$ cat config.mk
export PLATFORM = ihp-sg13g2
export DESIGN_NAME = multi_buffer_ring_ctrl
export DESIGN_NICKNAME = d
export VERILOG_FILES = /design/src/rtl/multi_buffer_ring_ctrl.sv
export SDC_FILE = /design/constraint.sdc
export NUM_CORES = 1
export LEC_CHECK = 0
export BUFFER_PORTS_ARGS = -buffer_cell sg13g2_buf_1
export CAP_MARGIN = 20
export CORE_ASPECT_RATIO = 0.9
export CORE_MARGIN = 20
export CORE_UTILIZATION = 29
export CTS_BUF_LIST = sg13g2_buf_4
export CTS_CLUSTER_DIAMETER = 40
export CTS_CLUSTER_SIZE = 6
export DETAILED_ROUTE_END_ITERATION = 6
export GPL_ROUTABILITY_DRIVEN = 1
export PLACE_DENSITY = 0.49
export REMOVE_ABC_BUFFERS = 1
export SYNTH_ARGS = -nofsm -noshare
export SYNTH_HDL_FRONTEND = slang
export SYNTH_SLANG_ARGS = --single-unit
$ cat constraint.sdc
create_clock -name clk_i -period 2.64 [get_ports clk_i]
set_input_delay 0.792 -clock clk_i [delete_from_list [all_inputs] [get_ports clk_i]]
set_output_delay 0.792 -clock clk_i [all_outputs]
set_load 0.01 [all_outputs]
$ cat src/rtl/multi_buffer_ring_ctrl.sv
// Ring controller that hands whole RAM pages from a producer to a consumer.
// Request and finish handshakes each run their own FSM and share the ring state.
module multi_buffer_ring_ctrl #(
  parameter int unsigned  DATA_WIDTH = 8,
  parameter int unsigned  ADDR_WIDTH = 8,
  parameter int unsigned  BUFFER_NUM = 8,
  parameter bit           OVERWRITE  = 1'b0,
  localparam int unsigned BUF_AW     = $clog2(BUFFER_NUM)
) (
  input  logic                         clk_i,
  input  logic                         rst_i,
  input  logic                         wr_req_i,
  output logic                         wr_req_ack_o,
  output logic                         wr_req_result_o,
  input  logic                         wr_finish_i,
  output logic                         wr_finish_ack_o,
  input  logic [ADDR_WIDTH:0]          wr_len_i,
  input  logic                         wr_en_i,
  input  logic [ADDR_WIDTH-1:0]        wr_addr_i,
  input  logic [DATA_WIDTH-1:0]        wr_data_i,
  input  logic                         rd_req_i,
  output logic                         rd_req_ack_o,
  output logic                         rd_req_result_o,
  input  logic                         rd_finish_i,
  output logic                         rd_finish_ack_o,
  output logic [ADDR_WIDTH:0]          rd_len_o,
  input  logic [ADDR_WIDTH-1:0]        rd_addr_i,
  output logic [DATA_WIDTH-1:0]        rd_data_o,
  output logic                         ram_wr_en_o,
  output logic [BUF_AW+ADDR_WIDTH-1:0] ram_wr_addr_o,
  output logic [DATA_WIDTH-1:0]        ram_wr_data_o,
  output logic [BUF_AW+ADDR_WIDTH-1:0] ram_rd_addr_o,
  input  logic [DATA_WIDTH-1:0]        ram_rd_data_i,
  output logic [BUF_AW:0]              full_cnt_o,
  output logic                         full_o,
  output logic                         empty_o,
  output logic                         overflow_o
);

  localparam int unsigned       LenW    = ADDR_WIDTH + 1;
  localparam int unsigned       CntW    = BUF_AW + 1;
  localparam logic [LenW-1:0]   MaxLen  = {1'b1, {ADDR_WIDTH{1'b0}}};
  localparam logic [CntW-1:0]   CntMax  = CntW'(BUFFER_NUM);
  localparam logic [BUF_AW-1:0] LastPtr = BUF_AW'(BUFFER_NUM - 1);

  typedef enum logic [2:0] {
    ReqIdle, ReqWrJudge, ReqRdJudge, ReqWrHold, ReqRdHold
  } req_state_e;

  typedef enum logic [2:0] {
    BufIdle, BufWrCommit, BufRdRelease, BufWrWait, BufRdWait
  } buf_state_e;

  req_state_e r_req_state, w_req_state_nxt;
  buf_state_e r_buf_state, w_buf_state_nxt;
  logic       r_req_prio, w_req_prio_nxt;  // 0: write side wins a tie
  logic       r_buf_prio, w_buf_prio_nxt;

  logic [BUF_AW-1:0] r_wr_ptr, r_rd_ptr;
  logic [CntW-1:0]   r_full_cnt, w_full_cnt_nxt;
  logic              r_wr_own, r_rd_own;
  logic              r_wr_result, r_rd_result;
  logic [LenW-1:0]   r_rd_len;
  logic              r_overflow;
  logic [LenW-1:0]   r_len [BUFFER_NUM];

  logic            w_wr_grant, w_rd_grant, w_drop;
  logic            w_commit, w_release;
  logic [LenW-1:0] w_len_sat;

  function automatic logic [BUF_AW-1:0] ptr_inc(input logic [BUF_AW-1:0] ptr);
    return (ptr == LastPtr) ? '0 : ptr + 1'b1;
  endfunction

  assign w_len_sat = (wr_len_i > MaxLen) ? MaxLen : wr_len_i;

  // Request FSM
  always_ff @(posedge clk_i or posedge rst_i) begin
    if (rst_i) begin
      r_req_state <= ReqIdle;
      r_req_prio  <= 1'b0;
    end else begin
      r_req_state <= w_req_state_nxt;
      r_req_prio  <= w_req_prio_nxt;
    end
  end

  always_comb begin
    w_req_state_nxt = r_req_state;
    w_req_prio_nxt  = r_req_prio;
    w_wr_grant      = 1'b0;
    w_rd_grant      = 1'b0;
    w_drop          = 1'b0;
    unique case (r_req_state)
      ReqIdle: begin
        if (wr_req_i && rd_req_i) begin
          w_req_state_nxt = r_req_prio ? ReqRdJudge : ReqWrJudge;
          w_req_prio_nxt  = ~r_req_prio;
        end else if (wr_req_i) begin
          w_req_state_nxt = ReqWrJudge;
        end else if (rd_req_i) begin
          w_req_state_nxt = ReqRdJudge;
        end
      end
      ReqWrJudge: begin
        w_req_state_nxt = ReqWrHold;
        if (r_full_cnt != CntMax) begin
          w_wr_grant = 1'b1;
        end else if (OVERWRITE && !r_rd_own) begin
          // Ring is full: the oldest unread page is sacrificed to the writer.
          w_wr_grant = 1'b1;
          w_drop     = 1'b1;
        end
      end
      ReqRdJudge: begin
        w_req_state_nxt = ReqRdHold;
        w_rd_grant      = (r_full_cnt != '0);
      end
      ReqWrHold: if (!wr_req_i) w_req_state_nxt = ReqIdle;
      ReqRdHold: if (!rd_req_i) w_req_state_nxt = ReqIdle;
      default:   w_req_state_nxt = ReqIdle;
    endcase
  end

  // Finish FSM
  always_ff @(posedge clk_i or posedge rst_i) begin
    if (rst_i) begin
      r_buf_state <= BufIdle;
      r_buf_prio  <= 1'b0;
    end else begin
      r_buf_state <= w_buf_state_nxt;
      r_buf_prio  <= w_buf_prio_nxt;
    end
  end

  always_comb begin
    w_buf_state_nxt = r_buf_state;
    w_buf_prio_nxt  = r_buf_prio;
    w_commit        = 1'b0;
    w_release       = 1'b0;
    unique case (r_buf_state)
      BufIdle: begin
        if (wr_finish_i && rd_finish_i) begin
          w_buf_state_nxt = r_buf_prio ? BufRdRelease : BufWrCommit;
          w_buf_prio_nxt  = ~r_buf_prio;
        end else if (wr_finish_i) begin
          w_buf_state_nxt = BufWrCommit;
        end else if (rd_finish_i) begin
          w_buf_state_nxt = BufRdRelease;
        end
      end
      BufWrCommit: begin
        w_buf_state_nxt = BufWrWait;
        w_commit        = r_wr_own;
      end
      BufRdRelease: begin
        w_buf_state_nxt = BufRdWait;
        w_release       = r_rd_own;
      end
      BufWrWait: if (!wr_finish_i) w_buf_state_nxt = BufIdle;
      BufRdWait: if (!rd_finish_i) w_buf_state_nxt = BufIdle;
      default:   w_buf_state_nxt = BufIdle;
    endcase
  end

  // Drop and release never coincide: drop needs !rd_own, release needs rd_own.
  always_comb begin
    w_full_cnt_nxt = r_full_cnt;
    if (w_commit && !(w_release || w_drop)) begin
      if (r_full_cnt != CntMax) w_full_cnt_nxt = r_full_cnt + 1'b1;
    end else if (!w_commit && (w_release || w_drop)) begin
      if (r_full_cnt != '0) w_full_cnt_nxt = r_full_cnt - 1'b1;
    end
  end

  always_ff @(posedge clk_i or posedge rst_i) begin
    if (rst_i) begin
      r_wr_ptr   <= '0;
      r_rd_ptr   <= '0;
      r_full_cnt <= '0;
      r_wr_own   <= 1'b0;
      r_rd_own   <= 1'b0;
    end else begin
      if (w_commit) r_wr_ptr <= ptr_inc(r_wr_ptr);
      if (w_release || w_drop) r_rd_ptr <= ptr_inc(r_rd_ptr);
      r_full_cnt <= w_full_cnt_nxt;
      if (w_wr_grant) begin
        r_wr_own <= 1'b1;
      end else if (w_commit) begin
        r_wr_own <= 1'b0;
      end
      if (w_rd_grant) begin
        r_rd_own <= 1'b1;
      end else if (w_release) begin
        r_rd_own <= 1'b0;
      end
    end
  end

  always_ff @(posedge clk_i or posedge rst_i) begin
    if (rst_i) begin
      r_wr_result <= 1'b0;
      r_rd_result <= 1'b0;
      r_rd_len    <= '0;
      r_overflow  <= 1'b0;
    end else begin
      r_overflow <= w_drop;
      if (r_req_state == ReqWrJudge) begin
        r_wr_result <= w_wr_grant;
      end else if (r_req_state == ReqWrHold && !wr_req_i) begin
        r_wr_result <= 1'b0;
      end
      if (r_req_state == ReqRdJudge) begin
        r_rd_result <= w_rd_grant;
      end else if (r_req_state == ReqRdHold && !rd_req_i) begin
        r_rd_result <= 1'b0;
      end
      if (w_rd_grant) r_rd_len <= r_len[r_rd_ptr];
    end
  end

  // Page lengths survive reset; only committed pages are ever read back.
  always_ff @(posedge clk_i) begin
    if (w_commit) r_len[r_wr_ptr] <= w_len_sat;
  end

  assign wr_req_ack_o    = (r_req_state == ReqWrHold);
  assign rd_req_ack_o    = (r_req_state == ReqRdHold);
  assign wr_req_result_o = r_wr_result;
  assign rd_req_result_o = r_rd_result;
  assign wr_finish_ack_o = (r_buf_state == BufWrWait);
  assign rd_finish_ack_o = (r_buf_state == BufRdWait);
  assign rd_len_o        = r_rd_len;
  assign rd_data_o       = ram_rd_data_i;
  assign ram_wr_en_o     = wr_en_i & r_wr_own;
  assign ram_wr_addr_o   = {r_wr_ptr, wr_addr_i};
  assign ram_wr_data_o   = wr_data_i;
  assign ram_rd_addr_o   = {r_rd_ptr, rd_addr_i};
  assign full_cnt_o      = r_full_cnt;
  assign full_o          = (r_full_cnt == CntMax);
  assign empty_o         = (r_full_cnt == '0);
  assign overflow_o      = r_overflow;

endmodule
# ---- Word level (Yosys, flattened, before mapping)
# Memories as Yosys holds them, arrays and structs flattened. A register that Yosys moved wholly into a read port is not among the register bits.
# Index checks and enable logic that the tools add are counted.
dict set report totals {
  mem_count 1
  regBits 22
  output_inout_bits 61
  ramBits 72
  wordCells 100
  inputBits 48
}
dict set report classes {
  n_mux 36
  n_addsub 4
  n_reduce_logical 25
  eq_ne 19
  bitwise 3
  order_cmp 1
}
# name words word_bits read_ports rd_clocked_by_memory_dff wr line
set memory_table {}
lappend memory_table {r_len 8 9 1 1 1 65} ;# logic [LenW-1:0] r_len [BUFFER_NUM];
# operator count
set op_table {}
lappend op_table {{3-bit 2-to-1 mux} 12}
lappend op_table {{3-bit case mux with 5 select lines} 2}
lappend op_table {{4-bit 2-to-1 mux} 4}
lappend op_table {{1-bit 2-to-1 mux} 15}
lappend op_table {{3-bit by 2-bit == test with 1-bit output, second input constant} 4}
lappend op_table {{3-bit == test, second input constant} 4}
lappend op_table {{4-bit inequality test, second input constant} 3}
lappend op_table {{2-bit nonzero test} 6}
lappend op_table {{2-bit inequality test, second input constant} 5}
lappend op_table {{9-bit > comparator, second input constant} 1}
lappend op_table {{9-bit 2-to-1 mux} 1}
lappend op_table {{3-bit AND reduction} 3}
lappend op_table {{3-bit by 1-bit adder with 3-bit output, second input constant} 2}
lappend op_table {{3-bit by 1-bit == test with 1-bit output, second input constant} 2}
lappend op_table {{1-bit logical AND} 6}
lappend op_table {{3-bit logical NOT} 2}
lappend op_table {{4-bit by 1-bit adder with 4-bit output, second input constant} 1}
lappend op_table {{4-bit == test, second input constant} 1}
lappend op_table {{1-bit logical NOT} 4}
lappend op_table {{4-bit logical NOT} 1}
lappend op_table {{2-bit 2-to-1 mux} 2}
lappend op_table {{2-bit AND reduction} 2}
lappend op_table {{4-bit nonzero test} 1}
lappend op_table {{4-bit by 1-bit subtractor with 4-bit output, second input constant} 1}
lappend op_table {{other kinds (2)} 3}

# ---- Depth between registers and ports, before layout
# Gate-level depths: netlist (run 1).
dict set report logic_depth {
  word_depth 6
  mapped_depth 8
  depth_no_buf 5
}

# ---- Worst setup path before layout (run 1)
# No wires, ideal clock.
dict set report synth_path {
  kind {input -> output}
  from {input port wr_en_i}
  to {output port ram_wr_en_o}
  t_required_ns 1.848
  arrival_ns 0.883
  path_stages 1
  n_path_buf 0
  path_slack_ns 0.965
  cell_sequence {and2_1}
}
dict set report synth_between {
  elab_chain_len 1
}
# item line
set synth_rtl {}
lappend synth_rtl {{start, declared} 18} ;# input logic wr_en_i,
lappend synth_rtl {{1-bit bitwise AND} 235} ;# assign ram_wr_en_o = wr_en_i & r_wr_own;
lappend synth_rtl {{end, declared} 29} ;# output logic ram_wr_en_o,
# No other way between the ends.

# ---- Final worst setup path (run 1)
# Same ends and word-level chain as after synthesis.

==> summary.md, run 1 <==
| Metric | Value |
|---|---|
| Buffers inserted during post-CTS setup optimization | 0 |
| CP delay by family, top | buffers and inverters |
| Proportion of power drawn by flip-flops and latches | 61.3% |
| Post-layout util | 31.6% |
| Cell Area, Synth | 9200 µm² |
| Number of synthesis warnings | 1 |
| Number of top-level design ports | 109 |
| Type of origin of the critical path | primary input |
| Syn_area_per_cell | 23.1 µm² |
| Pins over their fanout limit | 1 |
| TritonCTS sink count | 103 |
| Design internal power | 4150 µW |
| Number of nets in the layout | 536 |
| Number of gates resized after cts | 0 |
| Half-perimeter wire length of the detailed placement result | 12500 µm |
| Leakage power | 1.37 µW |
| Relative contribution of combinational cells to total power | 27.7% |
| Post-route insts no fill | 495 |
| Vias/cell | 5.97 |
| Area of the multi-input gates | 3390 µm² |
| Number of buffers added on ports | 43 |
| Area taken by flip-flops and latches | 5050 µm² |
| Average wire per cell in the routed design | 34.0 µm |
| Category of the critical setup timing path | primary input to output port |
| Max-capacitance violation count | 0 |
| Crit path time final | 1.81 ns |
| Setup repair after global routing missed its margin | false |
| Switching power share of the total | 23.2% |
| Switching component of the power | 1250 µW |
| Maximum level of the CTS H-tree | 4 |
| Number of pins with negative max-slew slack in the final report | 0 |
| Capturing element type of the critical path | output port |
| Total Routing Usage GR | 4.74% |
| Violation count after the first detailed-routing iteration | 110 |
| Via count of the first global-routing pass | 3221 |
| Sequential element share of the synthesized area | 54.8% |
| DR vias | 2956 |
| Total of hold buffers inserted after clock tree synthesis | 0 |
| Buffers and inverters on the worst path | 2 |
| Remaining global-route overflow | 0 |
| Total wire length | 16900 µm |
| Worst min path class | register to register |
| Final worst-path cycle share | 68.4% |
| Cell area power density | 549 nW/µm² |
| Setup skew after layout | 0.00706 ns |
| Arrival time of data at the critical path endpoint | 1.01 ns |
| Largest area contributor in the netlist | sg13g2_dfrbpq_1 |
| Pin count of the biggest net entering global routing | 17 |
| Critical Path RT | 1.85 ns |
| Number of fill cells in the layout | 2012 |
| Fraction of layout cells with a size suffix above 1 | 5.25% |
| Remaining routing DRC violations | 0 |
| Final-report setup violation count | 0 |
| Maximum vdd drop | 3640 µV |
| Total number of tap cells | 0 |
| Number of library cell types mapped by synthesis | 35 |
| Max-slew headroom at the worst pin | 79.8% |
| Hold WS | 0.307 ns |
| Wire length of the first global-routing pass | 24800 µm |
| Number of antenna diodes | 0 |
| Number of clock buffers inserted by TritonCTS | 17 |
| Number of cells produced by synthesis | 399 |
| Transition time at the pin with the least slew margin | 0.505 ns |
| Clock share of power | 11.0% |
| Number of antenna violations at the first check in global routing | 0 |
| Number of antenna-violating nets in the routed design | 0 |
| Cell chain of the critical path | buf_1 > and2_1 > buf_1 |
| Delay contributed by the slowest stage of the critical path | 0.09 ns |
| Result of the run | finished, violations left |
| Critical path peak fanout | 1 |
| Failing checks | fanout limit |
| Total iterations of the first detailed-routing run | 4 |
| Top post-synthesis cells by area | sg13g2_dfrbpq_1 55%, sg13g2_mux2_1 18%, sg13g2_mux4_1 7.5% |
| Number of cells in the design after placement | 469 |
| Maximum achievable frequency | 554 MHz |
| Post-synthesis sequential element count | 103 |
| Clock input transition at the sequential cells of the worst setup and hold paths | 0.05 ns |
| Total core area | 31100 µm² |
| Die extent in y | 209 µm |
| Die width | 228 µm |
| Top cell by count, worst path | sg13g2_buf_1 |
| Die Area | 47600 µm² |
| Initial cell density of the core | 29.6% |
| CTS tree | done |
| Cell type of the slowest stage on the worst timing path | sg13g2_buf_1 |
| Area share of the leading cell type in the synthesized netlist | 54.8% |
| Clock Root Buffer | sg13g2_buf_4 |
| Setup TNS after final layout | 0 ns |
| Global placement routability congestion | 0.479 |
| Layout area overhead | 6.94% |
| Insertion delay of the later-clocked pin in the worst-skew pair | 0.30 ns |
| Maximum root-to-sink buffer count | 2 |
| Placement Rows | 44 |
| Final count of hold timing violations | 0 |
per-stage QoR:
step / total power (µW) / cell area [µm²] / worst slack (ns)
6_report: 5410 / 9840 / 0.834
5_1_grt: 5680 / 9840 / 0.702
4_1_cts: 5460 / 9840 / 0.824
3_5_place_dp: 4870 / 9550 / 0.825
3_3_place_gp: 4840 / 9550 / 0.828
2_1_floorplan: 4430 / 9050 / 0.965
cells in the mapped netlist:
cell,instances
sg13g2_nor2b_1,9
sg13g2_nand2_2,1
sg13g2_a21oi_1,8
sg13g2_nor3_2,2
sg13g2_nor4_2,3
sg13g2_dfrbpq_1,103
sg13g2_nor2_1,11
sg13g2_inv_1,16
sg13g2_or4_1,1
sg13g2_mux2_1,93
sg13g2_and4_1,1
sg13g2_nand2b_2,1
sg13g2_tiehi,1
sg13g2_nand2_1,15
sg13g2_xnor2_1,8
sg13g2_nor3_1,3
sg13g2_buf_4,7
sg13g2_buf_2,7
sg13g2_nor2_2,1
sg13g2_a21o_1,4
sg13g2_buf_8,4
sg13g2_nand3_1,3
sg13g2_o21ai_1,7
sg13g2_xor2_1,1
sg13g2_nand2b_1,1
sg13g2_and2_1,5
sg13g2_buf_16,1
sg13g2_buf_1,50
sg13g2_a221oi_1,3
sg13g2_nor4_1,1
sg13g2_mux4_1,18
sg13g2_tielo,1
sg13g2_a22oi_1,1
sg13g2_nand3b_1,2
sg13g2_nand4_1,6
cells by family after synthesis:
logic type | count (synthesis) | synth area share, %
buffers and inverters | 85 | 8.20
AND/OR/NAND/NOR | 66 | 7.00
XOR/XNOR | 9 | 1.42
other | 2 | 0.158
AO/OA/AOI/OAI | 23 | 2.62
flip-flops | 103 | 54.8
multiplexers | 111 | 25.8
layer usage:
metal,GRT usage [%],wire length [µm],up-vias
Metal1,-,-,1564
Metal2,9.74,7930,1360
Metal3,9.13,8710,24
Metal4,0,88,8
Metal5,0.0731,123,-
worst reg2reg max path, stage by stage, from the launching register on:
cell and delay, ns:
sg13g2_dfrbpq_1 0.26, sg13g2_nor2_2 0.18, sg13g2_and2_1 0.21, sg13g2_nand4_1 0.44, sg13g2_buf_1 0.28, sg13g2_mux2_1 0.18
power by group through the flow:
| stage | sequential, µW | combinational [µW] | clock [µW] |
|---|---|---|---|
| final | 3320 | 1500 | 594 |
| after global routing | 3380 | 1630 | 675 |
| after CTS | 3330 | 1520 | 621 |
| after detailed placement | 3360 | 1510 | 0 |
| after global placement | 3350 | 1490 | 0 |
| after floorplan | 3360 | 1070 | 0 |
worst paths after layout:
path                                            start                      end  slack [ns]  depth (start not counted)
max in group asynchronous                       rst_i  rd_len_o[1]$_DFFE_PP0P_        1.34                          4
setup / recovery                              wr_en_i              ram_wr_en_o        0.83                          3
min in group asynchronous                       rst_i  rd_len_o[5]$_DFFE_PP0P_        0.78                          2
hold / removal                 r_req_prio$_DFFE_PP0P_   r_req_prio$_DFFE_PP0P_        0.31                          1
hold reg to reg                r_req_prio$_DFFE_PP0P_   r_req_prio$_DFFE_PP0P_        0.31                          1
setup reg to reg           r_buf_state[1]$_DFFE_PP0P_    r_len[6][4]$_DFFE_PP_        0.98                          5
placed cells by master, fill, tap and decap left out, types with 2 or more instances in the layout:
master	count
sg13g2_a21o_1	4
sg13g2_a21oi_1	8
sg13g2_a221oi_1	3
sg13g2_and2_1	5
sg13g2_buf_1	67
sg13g2_buf_4	17
sg13g2_dfrbpq_1	103
sg13g2_inv_1	25
sg13g2_mux2_1	93
sg13g2_mux4_1	18
sg13g2_nand2_1	15
sg13g2_nand3_1	3
sg13g2_nand3b_1	2
sg13g2_nand4_1	6
sg13g2_nor2_1	11
sg13g2_nor2b_1	9
sg13g2_nor3_1	3
sg13g2_nor3_2	2
sg13g2_nor4_2	3
sg13g2_o21ai_1	7
sg13g2_tiehi	72
sg13g2_xnor2_1	8
layout make-up:
| cell class | count | share of cell area, % |
|---|---|---|
| Tie cell | 73 | 5.38 |
| Clock buffer | 17 | 2.51 |
| Timing Repair Buffer | 68 | 5.03 |
| Inverter | 16 | 0.885 |
| Clock inverter | 9 | 0.498 |
| Multi-Input combinational cell | 209 | 34.4 |
| Sequential cell | 103 | 51.3 |
state kept, by name, indices dropped and copies added (netlist names), 3 cells and up:
register and flops:
r_len 72, rd_len_o 9, full_cnt_o 4, r_wr_ptr 3, r_rd_ptr 3, r_buf_state 3
r_req_state 3
Note: power is estimated with default switching activity, not from simulation.
==> run 2, diff against run 1 <==
- ABC_AREA: default -> 1
- clock period: 2.64 -> 1.7 ns (I/O delays scaled with it)
==> run 2 against run 1 <==
Net effect: the flow still finishes with violations (fanout limit); cell area up 1.6%; cell count up 41%; hold slack worse by 0.014 ns; via count up 37%; count of clock-buffer cells in the layout unchanged; sequential power up 51%; synthesized area down 0.55%; global-route usage up 0.69 points; setup slack worse by 0.69 ns; total power up 51%; non-clock buffer count up 20.
==> summary.md, run 2 <==
| Metric | Value |
|---|---|
| Cell chain of the critical path | nor2_1 > nand3_1 > inv_1 > buf_1 |
| Die width | 227 µm (-0.23%) |
| Post-synth top flop | sg13g2_dfrbpq_1 |
| Via count of the first global-routing pass | 4241 (+32%) |
| Crit path time final | 1.56 ns |
| Setup TNS after final layout | 0 ns (unchanged) |
| Delay contributed by the slowest stage of the critical path | 0.24 ns (+0.15 ns) |
| Top reg by flops | r_len |
| Number of cells produced by synthesis | 579 (+45%) |
| Largest area contributor in the netlist | sg13g2_dfrbpq_1 |
| Insertion delay of the later-clocked pin in the worst-skew pair | 0.30 ns (about the same) |
| Half-perimeter wire length of the detailed placement result | 14400 µm (+15%) |
| Post-synthesis sequential element count | 103 (unchanged) |
| Arrival time of data at the critical path endpoint | 1.05 ns (+0.04 ns) |
| DR vias | 4046 (+37%) |
| Die extent in y | 209 µm (-0.22%) |
| Vias/cell | 5.78 (-3.2%) |
| Transition time at the pin with the least slew margin | 0.447 ns (-0.0582 ns) |
| Total Routing Usage GR | 5.43% (+0.69 points) |
| Average wire per cell in the routed design | 27.2 µm (-20%) |
| Final-report setup violation count | 0 (unchanged) |
| Type of origin of the critical path | register |
| Worst min path class | register to register |
| Hold path startpoint | r_len[0][1]$_DFFE_PP_ |
| Category of the critical setup timing path | register to output port |
| TritonCTS sink count | 103 (unchanged) |
| Fraction of layout cells with a size suffix above 1 | 4.71% (-0.54 points) |
| Number of antenna diodes | 0 (unchanged) |
| Number of fill cells in the layout | 2063 (+2.5%) |
| Placed instance area | 9670 µm² (+1.3%) |
| Cell type of the slowest stage on the worst timing path | sg13g2_dfrbpq_1 |
| Max-capacitance violation count | 0 (unchanged) |
| Final worst-path cycle share | 91.5% |
| Wire length of the first global-routing pass | 28700 µm (+16%) |
| Placement Rows | 43 (-2.3%) |
| Max-slew headroom at the worst pin | 82.2% (+2.3 points) |
| First element of the critical path | full_cnt_o[0]$_DFFE_PP0P_ |
| Total number of tap cells | 0 (unchanged) |
| Number of clock buffers inserted by TritonCTS | 17 (unchanged) |
| Cell area power density | 818 nW/µm² (+49%) |
| Final count of hold timing violations | 0 (unchanged) |
| Result of the run | finished, violations left |
| Commonest cells in the netlist | 103 x sg13g2_dfrbpq_1, 103 x sg13g2_nand2_1, 69 x sg13g2_o21ai_1, 61 x sg13g2_nand3_1, 41 x sg13g2_a21oi_1 |
| Number of pins with negative max-slew slack in the final report | 0 (unchanged) |
| Initial cell density of the core | 30.2% (+0.60 points) |
| Area share of the leading cell type in the synthesized netlist | 55.1% (+0.30 points) |
| Sequential element share of the synthesized area | 55.1% (+0.30 points) |
| Top post-synthesis cells by area | sg13g2_dfrbpq_1 55%, sg13g2_nand2_1 8.2%, sg13g2_o21ai_1 6.8% |
| Layout area overhead | 9.26% |
| Maximum achievable frequency | 643 MHz |
| Number of buffers added on ports | 43 (unchanged) |
| Highest-count cells in the layout ignoring fill and taps | 103 x sg13g2_nand2_1, 103 x sg13g2_dfrbpq_1, 81 x sg13g2_buf_1 |
| Leakage power | 1.30 µW (-5.4%) |
| Die Area | 47400 µm² (-0.45%) |
| Clock Root Buffer | sg13g2_buf_4 |
| Remaining routing DRC violations | 0 (unchanged) |
| Number of top-level design ports | 109 (unchanged) |
| Failing checks | fanout limit |
| Number of antenna-violating nets in the routed design | 0 (unchanged) |
| Number of antenna violations at the first check in global routing | 0 (unchanged) |
| Total of hold buffers inserted after clock tree synthesis | 0 (unchanged) |
| Critical path peak fanout | 6 (+5) |
| Total core area | 30300 µm² (-2.5%) |
| Reg-to-Reg Start | r_buf_state[2]$_DFFE_PP0P_ |
| Global placement routability congestion | 0.485 (+1.4%) |
| Total iterations of the first detailed-routing run | 4 (unchanged) |
| Number of gates resized after cts | 0 (unchanged) |
| Violation count after the first detailed-routing iteration | 112 (+1.8%) |
| Remaining global-route overflow | 0 (unchanged) |
| Capturing element type of the critical path | output port |
| Cell Area, Synth | 9150 µm² (-0.55%) |
| Total chip power | 8180 µW (+51%) |
| Maximum vdd drop | 18000 µV (+400%) |
| CTS tree | done |
| Setup skew after layout | 0.00499 ns (-0.00207 ns) |
| Area of the multi-input gates | 3250 µm² (-4.1%) |
| Pins over their fanout limit | 1 (unchanged) |
| Buffers inserted during post-CTS setup optimization | 0 (unchanged) |
| Flip-flop count of the largest register, all copies and words added | 72 (unchanged) |
| Area taken by flip-flops and latches | 5050 µm² (unchanged) |
| Clock input transition at the sequential cells of the worst setup and hold paths | 0.05 ns (about the same) |
| Cell area after layout | 10000 µm² (+1.6%) |
| Number of nets in the layout | 741 (+38%) |
| Setup repair after global routing missed its margin | false |
| Critical Path RT | 1.19 ns (-0.66 ns) |
| Maximum level of the CTS H-tree | 4 (unchanged) |
| Number of library cell types mapped by synthesis | 29 (-17%) |
| Total wire length | 19000 µm (+13%) |
| Pin count of the biggest net entering global routing | 17 (unchanged) |
| Maximum root-to-sink buffer count | 2 (unchanged) |
| Syn_area_per_cell | 15.8 µm² (-31%) |
| Number of synthesis warnings | 1 (unchanged) |
-- run 2: final timing paths --
kind,depth (start not counted),to,slack [ns]
worst min register to register,2,r_len[0][1]$_DFFE_PP_,0.29
min in group asynchronous,2,rd_req_result_o$_DFFE_PP0P_,0.57
worst min-delay path,2,r_len[0][1]$_DFFE_PP_,0.29
max in group asynchronous,3,r_rd_ptr[2]$_DFFE_PP0P_,0.83
worst max-delay path,4,empty_o,0.14
worst max register to register,8,r_len[7][6]$_DFFE_PP_,0.18
-- run 2: final cells by class --
class	instances	share of cell area, %
clock inverters	9	0.490
repair buffers	88	6.68
multi-input cells	373	32.5
flip-flops and latches	103	50.5
inverters	37	2.10
tie cells	73	5.30
clock buffers	17	2.47
-- run 2: power breakdown --
group	switching, µW	total, µW	internal [µW]
registers	425	5010	4580
logic	1340	2250	909
clock network	542	925	382
-- run 2: critical path, delay by kind of cell (launching register included) --
kind	cells	cell delay, ns
and+or+nand+nor	2	0.29
buffers and inverters	2	0.22
DFF	1	0.24
-- run 2: metal layers --
metal	wire length [µm]	part of all wire (%)	vias to the layer above	GRT usage [%]
Metal4	285	1.5	18	0
Metal3	9240	49	70	9.57
Metal2	9250	49	1853	12.1
Metal5	250	1.3	-	0.293
Metal1	-	-	2105	-
-- run 2: cells by family (layout without fill, tap and decap cells) --
| group | after synthesis | count (layout) | synth area share, % |
|---|---|---|---|
| and+or+nand+nor | 246 | 246 | 22.0 |
| AOI/OAI and AO/OA | 116 | 116 | 11.8 |
| DFF | 103 | 103 | 55.1 |
| buffers and inverters | 101 | 151 | 9.20 |
| xor gates and xnor gates | 11 | 11 | 1.74 |
| other | 2 | 73 | 0.159 |
-- run 2: metrics by stage --
| step | instances | util, % | hold slack (ns) | setup slack, ns |
|---|---|---|---|---|
| after floorplan | 586 | - | 0.261 | 0.382 |
| after global placement | 670 | 31.9 | 0.276 | 0.171 |
| final | 700 | 33.0 | 0.293 | 0.144 |
| after detailed placement | 670 | 31.9 | 0.279 | 0.110 |
| after global routing | 700 | 33.0 | 0.308 | 0.0315 |
| after CTS | 696 | 32.8 | 0.296 | 0.0891 |
==> run 3, diff against run 2 <==
- clock period: 1.7 -> 1.5 ns (I/O delays scaled with it)
==> run 3 against run 2 <==
Net effect: the flow still finishes with violations (fanout limit); clock power rose by 14%; non-clock buffer count grew 13; via count increased by 0.59%; sequential power increased by 13%; core utilization is 0.33 points higher; count of clock-buffer cells in the layout did not move; sequential cell count stayed put; register-to-register slack got worse by 0.02 ns; cell count is 1.9% higher; sequential share of layout area is 0.48 points lower; critical path type unchanged; critical endpoint unchanged.
==> summary.md, run 3 (synthesized netlist as in run 2, its figures left out) <==
| Metric | Value |
|---|---|
| Result of the run | finished, violations left |
| Proportion of power drawn by flip-flops and latches | 61.0% (-0.2 points) |
| Initial cell density of the core | 30.2% (unchanged) |
| Hold WS | 0.291 ns (-0.00191 ns) |
| Design internal power | 6680 µW (+14%) |
| Setup TNS after final layout | 0 ns (unchanged) |
| Buffers and inverters on the worst path | 2 (unchanged) |
| Transition time at the pin with the least slew margin | 0.349 ns (-0.0981 ns) |
| Die Area | 47400 µm² (unchanged) |
| Number of cells in the design after placement | 684 (+2.1%) |
| Setup skew after layout | 0.00481 ns (-0.000177 ns) |
| Pin count of the biggest net entering global routing | 17 (unchanged) |
| FF-to-FF setup slack | 0.16 ns (-0.02 ns) |
| Remaining global-route overflow | 0 (unchanged) |
| Max-slew headroom at the worst pin | 86.1% (+3.9 points) |
| Post-layout util | 33.3% (+0.33 points) |
| Final worst-path cycle share | 90.7% |
| Final-report setup violation count | 0 (unchanged) |
| Number of nets in the layout | 754 (+1.8%) |
| Type of origin of the critical path | register |
| Metal3 wire len | 9270 µm (+0.26%) |
| Final count of hold timing violations | 0 (unchanged) |
| Crit path time final | 1.36 ns |
| Total Routing Usage GR | 5.52% (+0.086 points) |
| CTS tree | done |
| Max-capacitance violation count | 0 (unchanged) |
| Highest-count cells in the layout ignoring fill and taps | 103 x sg13g2_nand2_1, 102 x sg13g2_dfrbpq_1, 92 x sg13g2_buf_1 |
| TritonCTS sink count | 103 (unchanged) |
| Arrival time of data at the critical path endpoint | 0.91 ns (-0.14 ns) |
| Switching component of the power | 2630 µW (+14%) |
| Maximum achievable frequency | 735 MHz |
| DR vias | 4070 (+0.59%) |
| Delay contributed by the slowest stage of the critical path | 0.22 ns (-0.02 ns) |
| Clock input transition at the sequential cells of the worst setup and hold paths | 0.05 ns (about the same) |
| Reg-to-Reg Start | r_buf_state[2]$_DFFE_PP0P_ |
| Most frequent standard cell in the layout excluding fill and tap cells | sg13g2_nand2_1 |
| Failing checks | fanout limit |
| Cell type of the slowest stage on the worst timing path | sg13g2_dfrbpq_2 |
| Setup repair after global routing missed its margin | false |
| Switching power share of the total | 28.3% (+0.083 points) |
| Flip-flop count of the largest register, all copies and words added | 72 (unchanged) |
| Relative contribution of combinational cells to total power | 27.8% (+0.3 points) |
| Violation count after the first detailed-routing iteration | 124 (+11%) |
| Maximum vdd drop | 9170 µV (-49%) |
| Maximum level of the CTS H-tree | 4 (unchanged) |
| Critical path peak fanout | 6 (unchanged) |
| Leakage power | 1.30 µW (about the same) |
| Die width | 227 µm (unchanged) |
| Insertion delay of the later-clocked pin in the worst-skew pair | 0.30 ns (about the same) |
| Number of antenna diodes | 0 (unchanged) |
| Clock Root Buffer | sg13g2_buf_4 |
| Number of pins with negative max-slew slack in the final report | 0 (unchanged) |
| Global placement routability congestion | 0.493 (+1.5%) |
| Via count of the first global-routing pass | 4282 (+0.97%) |
| Fraction of layout cells with a size suffix above 1 | 5.33% (+0.62 points) |
| Worst reg2reg path endpoint | full_cnt_o[3]$_DFFE_PP0P_ |
| Total iterations of the first detailed-routing run | 4 (unchanged) |
| Capturing element type of the critical path | output port |
| Critical Path RT | 1.05 ns (-0.14 ns) |
| Total wire length | 19100 µm (+0.60%) |
| Total of hold buffers inserted after clock tree synthesis | 0 (unchanged) |
| Maximum root-to-sink buffer count | 2 (unchanged) |
| Sum of routed wire segments on Metal2 | 9280 µm (+0.35%) |
| End point of the most critical hold path | r_buf_prio$_DFFE_PP0P_ |
| Cell area power density | 922 nW/µm² (+13%) |
| Pins over their fanout limit | 1 (unchanged) |
| Number of buffers added on ports | 43 (unchanged) |
| Number of clock buffers inserted by TritonCTS | 17 (unchanged) |
| Number of top-level design ports | 109 (unchanged) |
| Number of antenna-violating nets in the routed design | 0 (unchanged) |
| Placement Rows | 43 (unchanged) |
| Total number of tap cells | 0 (unchanged) |
| Number of antenna violations at the first check in global routing | 0 (unchanged) |
| Hold path startpoint | r_buf_prio$_DFFE_PP0P_ |
| Post-route insts no fill | 713 (+1.9%) |
| Category of the critical setup timing path | register to output port |
| Half-perimeter wire length of the detailed placement result | 15100 µm (+4.7%) |
| CP delay by family, top | flip-flops |
| Layout area overhead | 10.3% |
| Cell chain of the critical path | nor2_2 > nand3_1 > inv_2 > buf_1 |
| Clock share of power | 11.2% (about the same) |
| Top reg by flops | r_len |
| Vias/cell | 5.71 (-1.2%) |
| Worst min path class | register to register |
| Total length of routed Metal4 wires | 343 µm (+20%) |
| Path depth of the worst reg2reg path | 8 (unchanged) |
| Cell depth of the worst hold path | 1 (-1) |
| Remaining routing DRC violations | 0 (unchanged) |
| Average wire per cell in the routed design | 26.9 µm (-1.2%) |
| Die extent in y | 209 µm (unchanged) |
| Total core area | 30300 µm² (unchanged) |
| Wire length of the first global-routing pass | 29300 µm (+1.9%) |
==> run 3: worst max-delay path by stage <==
stage,startpoint,to,slack (ns),depth (start not counted)
after CTS,full_cnt_o[0]$_DFFE_PP0P_,empty_o,0.02,4
after global routing,r_buf_state[2]$_DFFE_PP0P_,r_len[7][2]$_DFFE_PP_,0.005,8
after global placement,r_buf_state[2]$_DFFE_PP0P_,r_len[0][1]$_DFFE_PP_,0.17,8
final,full_cnt_o[0]$_DFFE_PP0P_,empty_o,0.14,4
after floorplan,r_buf_state[2]$_DFFE_PP0P_,r_len[1][8]$_DFFE_PP_,0.18,5
after detailed placement,r_buf_state[2]$_DFFE_PP0P_,r_len[4][6]$_DFFE_PP_,0.13,7
==> run 3: worst register-to-register path, stage by stage, from the launching register on <==
cell and delay (ns):
sg13g2_dfrbpq_1 0.22, sg13g2_inv_4 0.04, sg13g2_nand2_2 0.05, sg13g2_nor3_2 0.16
sg13g2_buf_2 0.19, sg13g2_inv_1 0.07, sg13g2_o21ai_1 0.28, sg13g2_nand2_1 0.12
sg13g2_xnor2_1 0.10
==> run 3: routing by layer <==
layer | global-route usage [%] | share of wire [%]
Metal5 | 0.293 | 1.3
Metal4 | 0 | 1.8
Metal3 | 9.73 | 48
Metal2 | 12.3 | 48
==> run 3: repair_timing <==
item	in CTS	in global routing
setup buffers	0	3
setup endpoints to repair	0	6
gates resized for setup	0	3
==> run 3: area by class of cell <==
type	count	area, µm²
flip-flops and latches	103	5050
multi-input cells	373	3260
fillers	2024	20200
inverters	37	212
tie cells	73	530
clock buffers	17	247
repair buffers	101	760
clock inverters	9	49.0
==> run 3: power by group through the flow <==
stage                     combinational (µW)  sequential (µW)  clock (µW)
final                                   2590             5680        1050
after global routing                    2980             5770        1190
after detailed placement                2630             5730           0
after global placement                  2600             5720           0
after floorplan                         1640             5670           0
after CTS                               2640             5690        1100
==> run 3: per-stage QoR <==
| stage | setup WS [ns] | cell area, µm² | total power, µW |
|---|---|---|---|
| 3_3_place_gp | 0.165 | 9780 | 8320 |
| 6_report | 0.140 | 10100 | 9320 |
| 2_1_floorplan | 0.182 | 9040 | 7310 |
| 5_1_grt | 0.00532 | 10100 | 9950 |
| 3_5_place_dp | 0.135 | 9780 | 8370 |
| 4_1_cts | 0.0176 | 10100 | 9430 |
